**config.mk**
```make
export PLATFORM = asap7
export DESIGN_NAME = serial_t
export DESIGN_NICKNAME = d
export VERILOG_FILES = /design/src/rtl/serial_t.sv
export SDC_FILE = /design/constraint.sdc
export NUM_CORES = 1
export LEC_CHECK = 0
export ABC_CLOCK_PERIOD_IN_PS = 515
export BUFFER_PORTS_ARGS = -buffer_cell BUFx3_ASAP7_75t_R
export CORE_MARGIN = 1
export CORE_UTILIZATION = 59
export CORNER = WC
export CTS_CLUSTER_DIAMETER = 8
export DETAILED_ROUTE_END_ITERATION = 16
export GPL_TIMING_DRIVEN = 0
export PLACE_DENSITY_LB_ADDON = 0.15
export SKIP_CTS_REPAIR_TIMING = 1
export SLEW_MARGIN = 20
export SYNTH_ARGS = -nofsm -noshare
export SYNTH_HDL_FRONTEND = slang
export SYNTH_SLANG_ARGS = --single-unit
```
**constraint.sdc**
```tcl
# times in ps, capacitances in fF
create_clock -name m_clock -period 515 [get_ports m_clock]
set_input_delay 51.5 -clock m_clock [delete_from_list [all_inputs] [get_ports m_clock]]
set_output_delay 51.5 -clock m_clock [all_outputs]
set_load 0.5 [all_outputs]
```
**src/rtl/serial_t.sv**
```systemverilog
// 8N1 serial transmitter (LSB first, idle high); the first bit appears one cycle after accept and each frame lasts 10*BIT_TICKS cycles.
// tx_ready is high only in IDLE, so a byte offered while busy waits. Defining SERIAL_T_PARITY_EN adds an even-parity bit before stop.
module serial_t #(
   parameter int BIT_TICKS = 1301
) (
   input  logic       m_clock,
   input  logic       p_reset,
   input  logic [7:0] tx_data,
   input  logic       tx_valid,
   output logic       tx_ready,
   output logic       TXD,
   output logic       busy
);

`ifdef SERIAL_T_PARITY_EN
   typedef enum logic [2:0] {IDLE, START, DATA, PARITY, STOP} state_t;
`else
   typedef enum logic [1:0] {IDLE, START, DATA, STOP} state_t;
`endif

   localparam logic [15:0] TICK_MAX = 16'(BIT_TICKS - 1);

   state_t      state_q, state_d;
   logic [15:0] tick_q, tick_d;
   logic [2:0]  bitcnt_q, bitcnt_d;
   logic [7:0]  shreg_q, shreg_d;
   logic        txd_q, txd_d;
`ifdef SERIAL_T_PARITY_EN
   logic        parity_q, parity_d;
`endif
   logic        tick_end;

   assign tick_end = (tick_q == TICK_MAX);
   assign tx_ready = (state_q == IDLE);
   assign busy     = (state_q != IDLE);
   assign TXD      = txd_q;

   always_comb begin
      state_d  = state_q;
      tick_d   = tick_end ? 16'd0 : tick_q + 16'd1;
      bitcnt_d = bitcnt_q;
      shreg_d  = shreg_q;
      txd_d    = txd_q;
`ifdef SERIAL_T_PARITY_EN
      parity_d = parity_q;
`endif
      case (state_q)
         IDLE: begin
            tick_d = 16'd0;
            txd_d  = 1'b1;
            if (tx_valid) begin
               // Start bit is registered on the accept edge so TXD drops next cycle.
               shreg_d = tx_data;
               state_d = START;
               txd_d   = 1'b0;
`ifdef SERIAL_T_PARITY_EN
               parity_d = ^tx_data;
`endif
            end
         end
         START: begin
            if (tick_end) begin
               state_d  = DATA;
               bitcnt_d = 3'd0;
               txd_d    = shreg_q[0];
            end
         end
         DATA: begin
            if (tick_end) begin
               shreg_d  = shreg_q >> 1;
               bitcnt_d = bitcnt_q + 3'd1;
               if (bitcnt_q == 3'd7) begin
`ifdef SERIAL_T_PARITY_EN
                  state_d = PARITY;
                  txd_d   = parity_q;
`else
                  state_d = STOP;
                  txd_d   = 1'b1;
`endif
               end else begin
                  txd_d = shreg_q[1];
               end
            end
         end
`ifdef SERIAL_T_PARITY_EN
         PARITY: begin
            if (tick_end) begin
               state_d = STOP;
               txd_d   = 1'b1;
            end
         end
`endif
         STOP: begin
            if (tick_end) begin
               state_d = IDLE;
               txd_d   = 1'b1;
            end
         end
         default: begin
            state_d = IDLE;
            txd_d   = 1'b1;
         end
      endcase
   end

   always_ff @(posedge m_clock) begin
      if (!p_reset) begin
         state_q  <= IDLE;
         tick_q   <= 16'd0;
         bitcnt_q <= 3'd0;
         shreg_q  <= 8'd0;
         txd_q    <= 1'b1;
`ifdef SERIAL_T_PARITY_EN
         parity_q <= 1'b0;
`endif
      end else begin
         state_q  <= state_d;
         tick_q   <= tick_d;
         bitcnt_q <= bitcnt_d;
         shreg_q  <= shreg_d;
         txd_q    <= txd_d;
`ifdef SERIAL_T_PARITY_EN
         parity_q <= parity_d;
`endif
      end
   end

endmodule

```
**Word-level counts from Yosys, hierarchy flattened**

Index checks and enable logic that the tools add are counted.

- Output and inout port bits: 3
- Bits in registers: 30
- Input bits: 11
- Word-level logic and storage cells: 45

- Reductions and logical operators: 9
- Bitwise logic cells: 1
- Add/sub/neg operators: 2
- Eq/ne operators: 10
- Muxes and demuxes: 18

Operator list:

| operator | count |
|---|---|
| 16-bit by 1-bit adder with 16-bit output, second input constant | 1 |
| 16-bit by 11-bit equality test with 1-bit output, second input constant | 1 |
| 8-bit 2-to-1 mux | 2 |
| 8-bit case mux with 2 select lines | 1 |
| 2-bit 2-to-1 mux | 5 |
| 2-bit inequality test, second input constant | 5 |
| 3-bit AND reduction | 3 |
| 2-bit case mux with 4 select lines | 1 |
| 3-bit 2-to-1 mux | 2 |
| 3-bit case mux with 2 select lines | 1 |
| 2-bit nonzero test | 3 |
| 1-bit 2-to-1 mux | 5 |
| 5-bit AND reduction | 1 |
| 2-bit equality test, second input constant | 2 |
| 1-bit case mux with 4 select lines | 1 |
| 3-bit by 1-bit adder with 3-bit output, second input constant | 1 |
| 3-bit equality test, second input constant | 1 |
| 3-bit OR reduction | 1 |
| 2-bit by 1-bit equality test with 1-bit output, second input constant | 1 |
| 2-bit logical NOT | 1 |
| 1-bit inverter | 1 |

**Longest topological paths before layout**

Gate-level depths: netlist (run 1).

- Word-level depth: 4
- Mapped depth: 7
- Depth with buffers taken out: 5

**Worst setup path before layout (run 1)**

OpenSTA, ideal clock, no wires.

- Kind: reg2reg
- From: register tick_q[0]
- To: register tick_q[13]
- Stages on the path, launching flop included: 6
- Buffers on the path: 0
- Clock period less this slack: 449.3 ps
- Data arrival time: 421.7 ps
- Slack: 65.7 ps
- Required time: 487.5 ps
- Library setup time: 27.5 ps
- Path through: DFFHQNx1 > OR4x2 > OR4x1 > OR4x1 > XOR2x2 > AND2x4

- Cells in the longest elaborated chain, start to end: 2
- Elaborated cells on any way between the ends: 3
- Those cells by class: add/sub: 1; eq/ne: 1; reduce/logical: 1

Ends and longest elaborated chain:

| what | RTL line | RTL |
|---|---|---|
| from (decl) | 24 | `logic [15:0] tick_q, tick_d;` |
| from (signal assigned) | 118 | `tick_q <= tick_d;` |
| parallel branches: the longest is 2 deep, another holds 16-bit by 1-bit adder with 16-bit output | - |  |

Parallel ways; which one is timed is not known.
A chain may end at the register's enable or synchronous reset.

**Final worst setup path (run 1)**

Same ends and word-level chain as after synthesis.

==> flow_metrics.py, run 1 <==
metrics = {
    "yosys": {
        "syn_area_um2": 23.0,
        "synth_area_leaders": "DFFHQNx1 38%, OA21x2 5.8%, AND3x1 5.7%",
        "async_reset_ff_share_pct": 0,
        "syn_area_per_cell_um2": 0.131,
        "ys_warn_count": 1,
        "synth.yosys.seq_area_share_pct": 38.0,
        "synth-seq-cells": 30,
        "ys.flop_type": "DFFHQNx1",
        "synth_top_area_share_pct": 38.0,
        "synth.distinct_cells": 32,
        "syn_inst": 176,
        "yosys.area.top_type": "DFFHQNx1",
        "synth_nets": 187,
    },
    "sta": {
        "hold_violations": 0,
        "slew_headroom_pct": 67.3,
        "whs_ps": 33.2,
        "finalCritPeriodShare_pct": 93.5,
        "fmax_ghz": 2.08,
        "maxSlewViolCount": 0,
        "rsz0062_at_grt": "false",
        "period_needed_ps": 482,
        "worstMarginPinSlew_ps": 105,
        "fin_setup_tns_ps": 0,
        "finClkSkew_ps": 9.10,
        "setup_viol": 0,
    },
    "layout": {
        "fill_cells": 204,
        "final_cell_mix": "30 x DFFHQNx1, 16 x INVx1, 15 x BUFx3, 15 x AND3x1, 14 x BUFx2",
        "syn2layout_area_growth_pct": 13.8,
        "drive_gt1_share_pct": 42.1,
        "multi_input_area_um2": 12.3,
        "seq_area_um2": 8.75,
        "n_antenna_cell": 0,
        "mostFrequentLayoutCell": "DFFHQNx1",
        "final_nets": 207,
    },
    "clock_network": {
        "cts_max_level": 2,
        "cts-root-buf": "BUFx2",
        "clock-sinks": 30,
        "clk_latency_ps": 75,
        "cts_tree": "done",
        "cts_buffer_depth": 2,
        "cts_buffers": 5,
        "clk_pin_slew_ps": 47,
    },
    "setup_path": {
        "setup.worst_path.class": "register to register",
        "timing.rr.start": "tick_q[0]$_SDFF_PP0_",
        "cp_data_arrival_time_ps": 536,
        "cp-startpoint": "tick_q[0]$_SDFF_PP0_",
        "cp.required_ps": 569,
        "worstSetupEndpointType": "register",
        "critPathMaxFanout": 7,
        "startpoint_type": "register",
    },
    "floorplanning": {
        "die_x_um": 8.25,
        "die_y_um": 8.25,
        "core_area_um2": 36.9,
        "rows": 22,
        "initial_core_util_pct": 62.5,
        "die_area_um2": 68.0,
        "ios": 14,
    },
    "detailed_routing": {
        "vias_per_cell": 6.61,
        "drt-initial-drc-count": 24,
        "vias": 1594,
        "drtPass1Iterations": 2,
        "routed_wl_um": 385,
        "antenna_left": 0,
        "wl_per_cell_um": 1.60,
        "drc": 0,
    },
    "hold_path": {
        "holdCritStartpoint": "tx_data[7]",
        "worst_hold_path_type": "primary input to register",
    },
    "power_and_ir_drop": {
        "power.density_mw_per_mm2": 4010,
        "finalPower_mw": 0.105,
        "p_leak_nw": 333,
        "ir_drop_v": 0.00143,
    },
    "place": {
        "hpwl_um": 286,
        "place.port_buffers": 13,
        "place.gp.congestion": 0.485,
    },
    "grt": {
        "grt-ovfl-total": 0,
        "grt_first_pass_wirelength_um": 665,
        "grt_use_total_pct": 7.70,
        "grt_pass1_vias": 1575,
        "grt_max_degree": 11,
    },
    "status": {
        "status": "finished clean",
    },
    "run": {
        "drv_cap": 0,
    },
}
## metrics by stage
| stage | util, % | cell area, um2 | setup slack [ps] | cells |
|---|---|---|---|---|
| 3_5_place_dp | 69.0 | 25.5 | 43.5 | 233 |
| 3_3_place_gp | 69.0 | 25.5 | 50.1 | 233 |
| 4_1_cts | 71.1 | 26.2 | 37.0 | 241 |
| 2_1_floorplan | - | 23.0 | 65.7 | 176 |
| 5_1_grt | 71.1 | 26.2 | 22.1 | 241 |
| 6_report | 71.1 | 26.2 | 33.2 | 241 |
## worst max-delay path: stages (launching register included)
cell and delay [ps]:
DFFHQNx1 116, OR4x2 93, OR4x1 95, OR4x1 75, XOR2x2 56, AND2x4 26
## path summary, 6_finish.rpt
check	endpoint	slack, ps	cells after the start
hold reg to reg	TXD$_SDFFE_PN1P_	82	1
hold / removal	shreg_q[7]$_SDFFE_PN0P_	33	3
setup reg to reg	tick_q[13]$_SDFF_PP0_	33	5
setup / recovery	tick_q[13]$_SDFF_PP0_	33	5
## state kept, by name, indices dropped and copies added, names as in the netlist
name / count
state_q: 2
shreg_q: 8
TXD: 1
tick_q: 16
bitcnt_q: 3
## final cells by class
| type | instances | area share (%) |
|---|---|---|
| clock buffers | 8 | 2.89 |
| repair buffers | 13 | 4.34 |
| inverters | 17 | 3.23 |
| plain buffers | 13 | 4.45 |
| flip-flops and latches | 30 | 33.4 |
| well taps | 44 | 4.89 |
| multi-input cells | 116 | 46.8 |
## routing by layer
layer | up-vias | wire [um] | GRT usage [%]
M4 | 12 | 26 | 3.01
M5 | 0 | 10 | 2.45
M7 | - | 0 | 0
M2 | 863 | 140 | 14.6
M3 | 73 | 207 | 17.1
M1 | 646 | - | -
M6 | 0 | 0 | 0
## synth_stat cells, types with 4 or more instances
cell type / number
OR3x1: 7
NAND2x1: 13
OA21x2: 13
AND3x1: 15
NOR2x1: 8
INVx1: 16
DFFHQNx1: 30
AND2x2: 9
BUFx2: 8
AOI21x1: 8
OR4x1: 4
AO21x1: 4
OA211x2: 9
## kinds of logic after synthesis
logic type,share of synthesized area (%)
buf+inv,8.73
compound gates,20.2
xor+xnor,2.78
flops,38.0
simple gates,30.3
## power by group
group / total [mW] / internal [mW] / leakage, nW / switching [mW]
Clock: 0.0361 / 0.0183 / 11.8 / 0.0178
Sequential: 0.0567 / 0.0556 / 78.8 / 0.000986
Combinational: 0.0124 / 0.00679 / 243 / 0.00541
Total: 0.105 / 0.0807 / 333 / 0.0242
Note: power is estimated with default switching activity, not from simulation.
==> inputs of run 2 (changes only) <==
- GPL_TIMING_DRIVEN: 0 -> not set
==> flow_metrics.py, run 2 (same netlist as run 1, synthesis figures left out) <==
metrics = {
    "floorplanning": {
        "ios": 14,
        "die_y_um": 8.25,
        "die_x_um": 8.25,
        "core_area_um2": 36.9,
        "initial_core_util_pct": 62.5,
        "rows": 22,
        "die_area_um2": 68.0,
    },
    "clock_network": {
        "cts_max_level": 2,
        "cts_buffer_depth": 2,
        "clk_pin_slew_ps": 45,
        "clk_latency_ps": 75,
        "cts_tree": "done",
        "clock-sinks": 30,
        "cts-root-buf": "BUFx2",
        "cts_buffers": 5,
    },
    "sta": {
        "maxSlewViolCount": 0,
        "worstMarginPinSlew_ps": 193,
        "period_needed_ps": 473,
        "finClkSkew_ps": 8.15,
        "setup_viol": 0,
        "fmax_ghz": 2.11,
        "fin_setup_tns_ps": 0,
        "finalCritPeriodShare_pct": 91.9,
        "hold_violations": 0,
        "rsz0062_at_grt": "false",
        "slew_headroom_pct": 39.8,
    },
    "setup_path": {
        "critPathMaxFanout": 7,
        "setup.worst_path.class": "register to register",
        "cp.required_ps": 570,
        "worstSetupEndpointType": "register",
        "r2r_setup_slack_ps": 42,
        "timing.rr.start": "tick_q[1]$_SDFF_PP0_",
        "r2r_cells": 5,
        "r2r_end": "tick_q[13]$_SDFF_PP0_",
        "startpoint_type": "register",
        "cp_data_arrival_time_ps": 528,
    },
    "detailed_routing": {
        "vias_per_cell": 6.66,
        "wl_per_cell_um": 1.59,
        "routed_wl_um": 366,
        "drc": 0,
        "drtPass1Iterations": 2,
        "antenna_left": 0,
        "vias": 1531,
        "drt-initial-drc-count": 7,
    },
    "place": {
        "place.port_buffers": 13,
        "place.gp.congestion": 0.496,
        "hpwl_um": 272,
    },
    "run": {
        "drv_cap": 0,
    },
    "hold_path": {
        "holdPathEnd": "shreg_q[4]$_SDFFE_PN0P_",
        "worst_hold_path_type": "primary input to register",
        "hold_depth": 2,
        "holdCritStartpoint": "p_reset",
    },
    "layout": {
        "largest_register": "tick_q",
        "mostFrequentLayoutCell": "DFFHQNx1",
        "final_cell_mix": "30 x DFFHQNx1, 16 x INVx1, 15 x AND3x1",
        "drive_gt1_share_pct": 38.7,
        "largest_register_ffs": 16,
        "fill_cells": 194,
        "syn2layout_area_growth_pct": 8.80,
        "post-route-util_pct": 67.9,
        "reg_top3": "tick_q (16), shreg_q (8), bitcnt_q (3)",
        "n_antenna_cell": 0,
        "multi_input_area_um2": 12.3,
        "seq_area_um2": 8.75,
        "final_nets": 197,
    },
    "power_and_ir_drop": {
        "power.density_mw_per_mm2": 3840,
        "ir_drop_v": 0.00106,
        "p_leak_nw": 308,
    },
    "grt": {
        "grt-ovfl-total": 0,
        "grt_use_total_pct": 7.37,
        "grt_max_degree": 18,
        "grt_first_pass_wirelength_um": 636,
        "grt_pass1_vias": 1516,
    },
    "status": {
        "status": "finished clean",
    },
}
run 2: cell types whose count changed in the layout (fill, tap and decap cells not counted), sizes merged:
cell,delta
INV,+1
BUF,-12
run 2: where the power goes:
part	switching (mW)	internal (mW)
combinational	0.00462	0.00525
clock	0.0182	0.0111
sequential	0.00127	0.0556
run 2: routing by layer:
metal,vias to the layer above,part of all wire [%],global-route usage (%),routed length (um)
M1,625,-,-,-
M2,814,37,15.1,137
M3,78,52,15.4,192
M4,14,6.8,2.33,25
M5,0,2.7,3.03,10
M6,0,0,0,0
M7,-,0,0,0
run 2: critical path, cell delays in order (launching register included):
cell and delay [ps]:
DFFHQNx1 111, OR4x2 91, OR4x1 94, OR4x1 76
XOR2x2 56, AND2x4 26
run 2: area by class of cell:
cell class / instances / share of cell area [%]
clock inverter: 1 / 0.291
multi-input combinational: 116 / 49.0
sequential: 30 / 34.9
timing repair buffer: 16 / 5.41
clock buffer: 6 / 1.92
inverter: 17 / 3.37
tap: 44 / 5.12
run 2: worst max path at each step:
stage | startpoint | endpoint | cells after the start
5_1_grt | tick_q[0]$_SDFF_PP0_ | tick_q[5]$_SDFF_PP0_ | 5
3_3_place_gp | tick_q[0]$_SDFF_PP0_ | tick_q[13]$_SDFF_PP0_ | 5
4_1_cts | tick_q[0]$_SDFF_PP0_ | tick_q[13]$_SDFF_PP0_ | 5
6_report | tick_q[1]$_SDFF_PP0_ | tick_q[13]$_SDFF_PP0_ | 5
3_5_place_dp | tick_q[0]$_SDFF_PP0_ | tick_q[13]$_SDFF_PP0_ | 5
2_1_floorplan | tick_q[0]$_SDFF_PP0_ | tick_q[13]$_SDFF_PP0_ | 5
run 2: stage by stage:
stage | std cells | instance area (um2) | setup slack [ps] | total power [mW] | hold WS, ps
after floorplan | 176 | 23.0 | 65.7 | 0.0683 | 75.0
after global placement | 223 | 24.5 | 55.5 | 0.0691 | 77.5
after detailed placement | 223 | 24.5 | 45.3 | 0.0693 | 78.6
after CTS | 230 | 25.1 | 44.5 | 0.0965 | 16.1
after global routing | 230 | 25.1 | 29.7 | 0.0988 | 13.1
final | 230 | 25.1 | 41.9 | 0.0964 | 18.6
==> inputs of run 3 (changes only) <==
- ABC_CLOCK_PERIOD_IN_PS: 515 -> 385
- CORE_UTILIZATION: 59 -> 53
- clock period: 515 -> 385 ps (I/O delays scaled with it)
==> flow_metrics.py, run 3 (same netlist as run 1, synthesis figures left out) <==
metrics = {
    "status": {
        "status": "finished, violations left",
        "violations": "setup timing",
    },
    "layout": {
        "drive_gt1_share_pct": 48.4,
        "largest_register_ffs": 16,
        "reg_top3": "tick_q (16), shreg_q (8), bitcnt_q (3)",
        "post-route-util_pct": 66.3,
        "final_cell_mix": "30 x DFFHQNx1, 30 x BUFx2, 17 x BUFx3",
        "final_nets": 225,
        "syn2layout_area_growth_pct": 21.8,
        "largest_register": "tick_q",
        "finalNonFillerCells": 263,
        "n_antenna_cell": 0,
        "design_area_um2": 28.1,
    },
    "sta": {
        "period_needed_ps": 416,
        "fmax_ghz": 2.40,
        "fin_ws_ps": -30.8,
        "setup_viol": 14,
        "slew_headroom_pct": 65.1,
        "finClkSkew_ps": 7.40,
        "fin_setup_tns_ps": -232,
        "whs_ps": 7.06,
        "maxSlewViolCount": 0,
        "finalCritPeriodShare_pct": 108,
        "hold_violations": 0,
        "worstMarginPinSlew_ps": 112,
        "rsz0062_at_grt": "true",
    },
    "clock_network": {
        "cts_buffer_depth": 2,
        "cts_max_level": 2,
        "clock-sinks": 30,
        "cts-root-buf": "BUFx2",
        "cts_buffers": 5,
        "clk_latency_ps": 74,
        "cts_tree": "done",
        "clk_pin_slew_ps": 47,
    },
    "detailed_routing": {
        "vias": 1687,
        "drtPass1Iterations": 3,
        "antenna_left": 0,
        "top_layer": "M5",
        "wl_per_cell_um": 1.59,
        "wl_m3_um": 224,
        "dr_wl_m4_um": 27,
        "drc": 0,
        "drt-initial-drc-count": 21,
        "routed_wl_um": 419,
        "vias_per_cell": 6.41,
        "drt-m2-wl_um": 159,
    },
    "place": {
        "place.port_buffers": 13,
        "dpl_cell_area_um2": 26.9,
        "placed_cells": 254,
        "hpwl_um": 307,
        "place.gp.congestion": 0.511,
        "dp_slack_ps": -27.3,
    },
    "grt": {
        "grt_max_degree": 18,
        "grt_first_pass_wirelength_um": 693,
        "grt_use_total_pct": 7.10,
        "grt-ovfl-total": 0,
        "grt_pass1_vias": 1634,
    },
    "power_and_ir_drop": {
        "finalPower_mw": 0.141,
        "power.density_mw_per_mm2": 5020,
        "ir_drop_v": 0.00138,
        "p_leak_nw": 370,
    },
    "setup_path": {
        "critPathMaxFanout": 5,
        "worstSetupEndpointType": "register",
        "startpoint_type": "register",
        "slowest_stage": "DFFHQNx1",
        "cp_data_arrival_time_ps": 470,
        "cp.required_ps": 439,
        "slowest_delay_ps": 96,
        "timing.critical_path.mode_cell": "OR4x1",
        "cp_cell_sequence": "OR4x1 > OR4x1 > OR4x1 > XOR2x2 > AND2x4",
        "setup.worst_path.class": "register to register",
    },
    "hold_path": {
        "worst_hold_path_type": "primary input to register",
    },
    "floorplanning": {
        "initial_core_util_pct": 54.4,
        "core_area_um2": 42.3,
        "die_area_um2": 73.8,
        "die_x_um": 8.59,
        "rows": 24,
        "die_y_um": 8.59,
        "ios": 14,
    },
    "run": {
        "drv_cap": 0,
    },
}
## run 3: critical path: cells and delay by family, from the launching register on
kind	cells	cell delay (ps)
XOR/XNOR	1	55
flip-flops	1	96
AND/OR/NAND/NOR	4	244
## run 3: per-layer routing
metal / vias to the layer above / global-route usage (%)
M1: 684 / -
M3: 64 / 15.1
M5: 0 / 2.30
M7: - / 0
M4: 12 / 2.25
M6: 0 / 0
M2: 927 / 14.6
## run 3: layout make-up
cell class	count	area, um2
Inverter	17	0.846
Sequential cell	30	8.75
Tap cell	48	1.40
Multi-Input combinational cell	117	12.8
Fill cell	229	14.3
Timing Repair Buffer	43	3.53
Clock buffer	8	0.758
## run 3: final timing paths
path | slack (ps) | depth (start not counted) | start | end
hold / removal | 7 | 2 | p_reset | shreg_q[4]$_SDFFE_PN0P_
setup / recovery | -31 | 5 | tick_q[7]$_SDFF_PP0_ | tick_q[13]$_SDFF_PP0_
hold reg to reg | 78 | 1 | TXD$_SDFFE_PN1P_ | TXD$_SDFFE_PN1P_
setup reg to reg | -31 | 5 | tick_q[7]$_SDFF_PP0_ | tick_q[13]$_SDFF_PP0_
## run 3: power breakdown
part	internal, mW	switching (mW)	total, mW	leakage [nW]
clock network	0.0244	0.0243	0.0488	11.8
logic	0.00875	0.00751	0.0165	279
registers	0.0744	0.00120	0.0757	78.8
total	0.108	0.0330	0.141	370
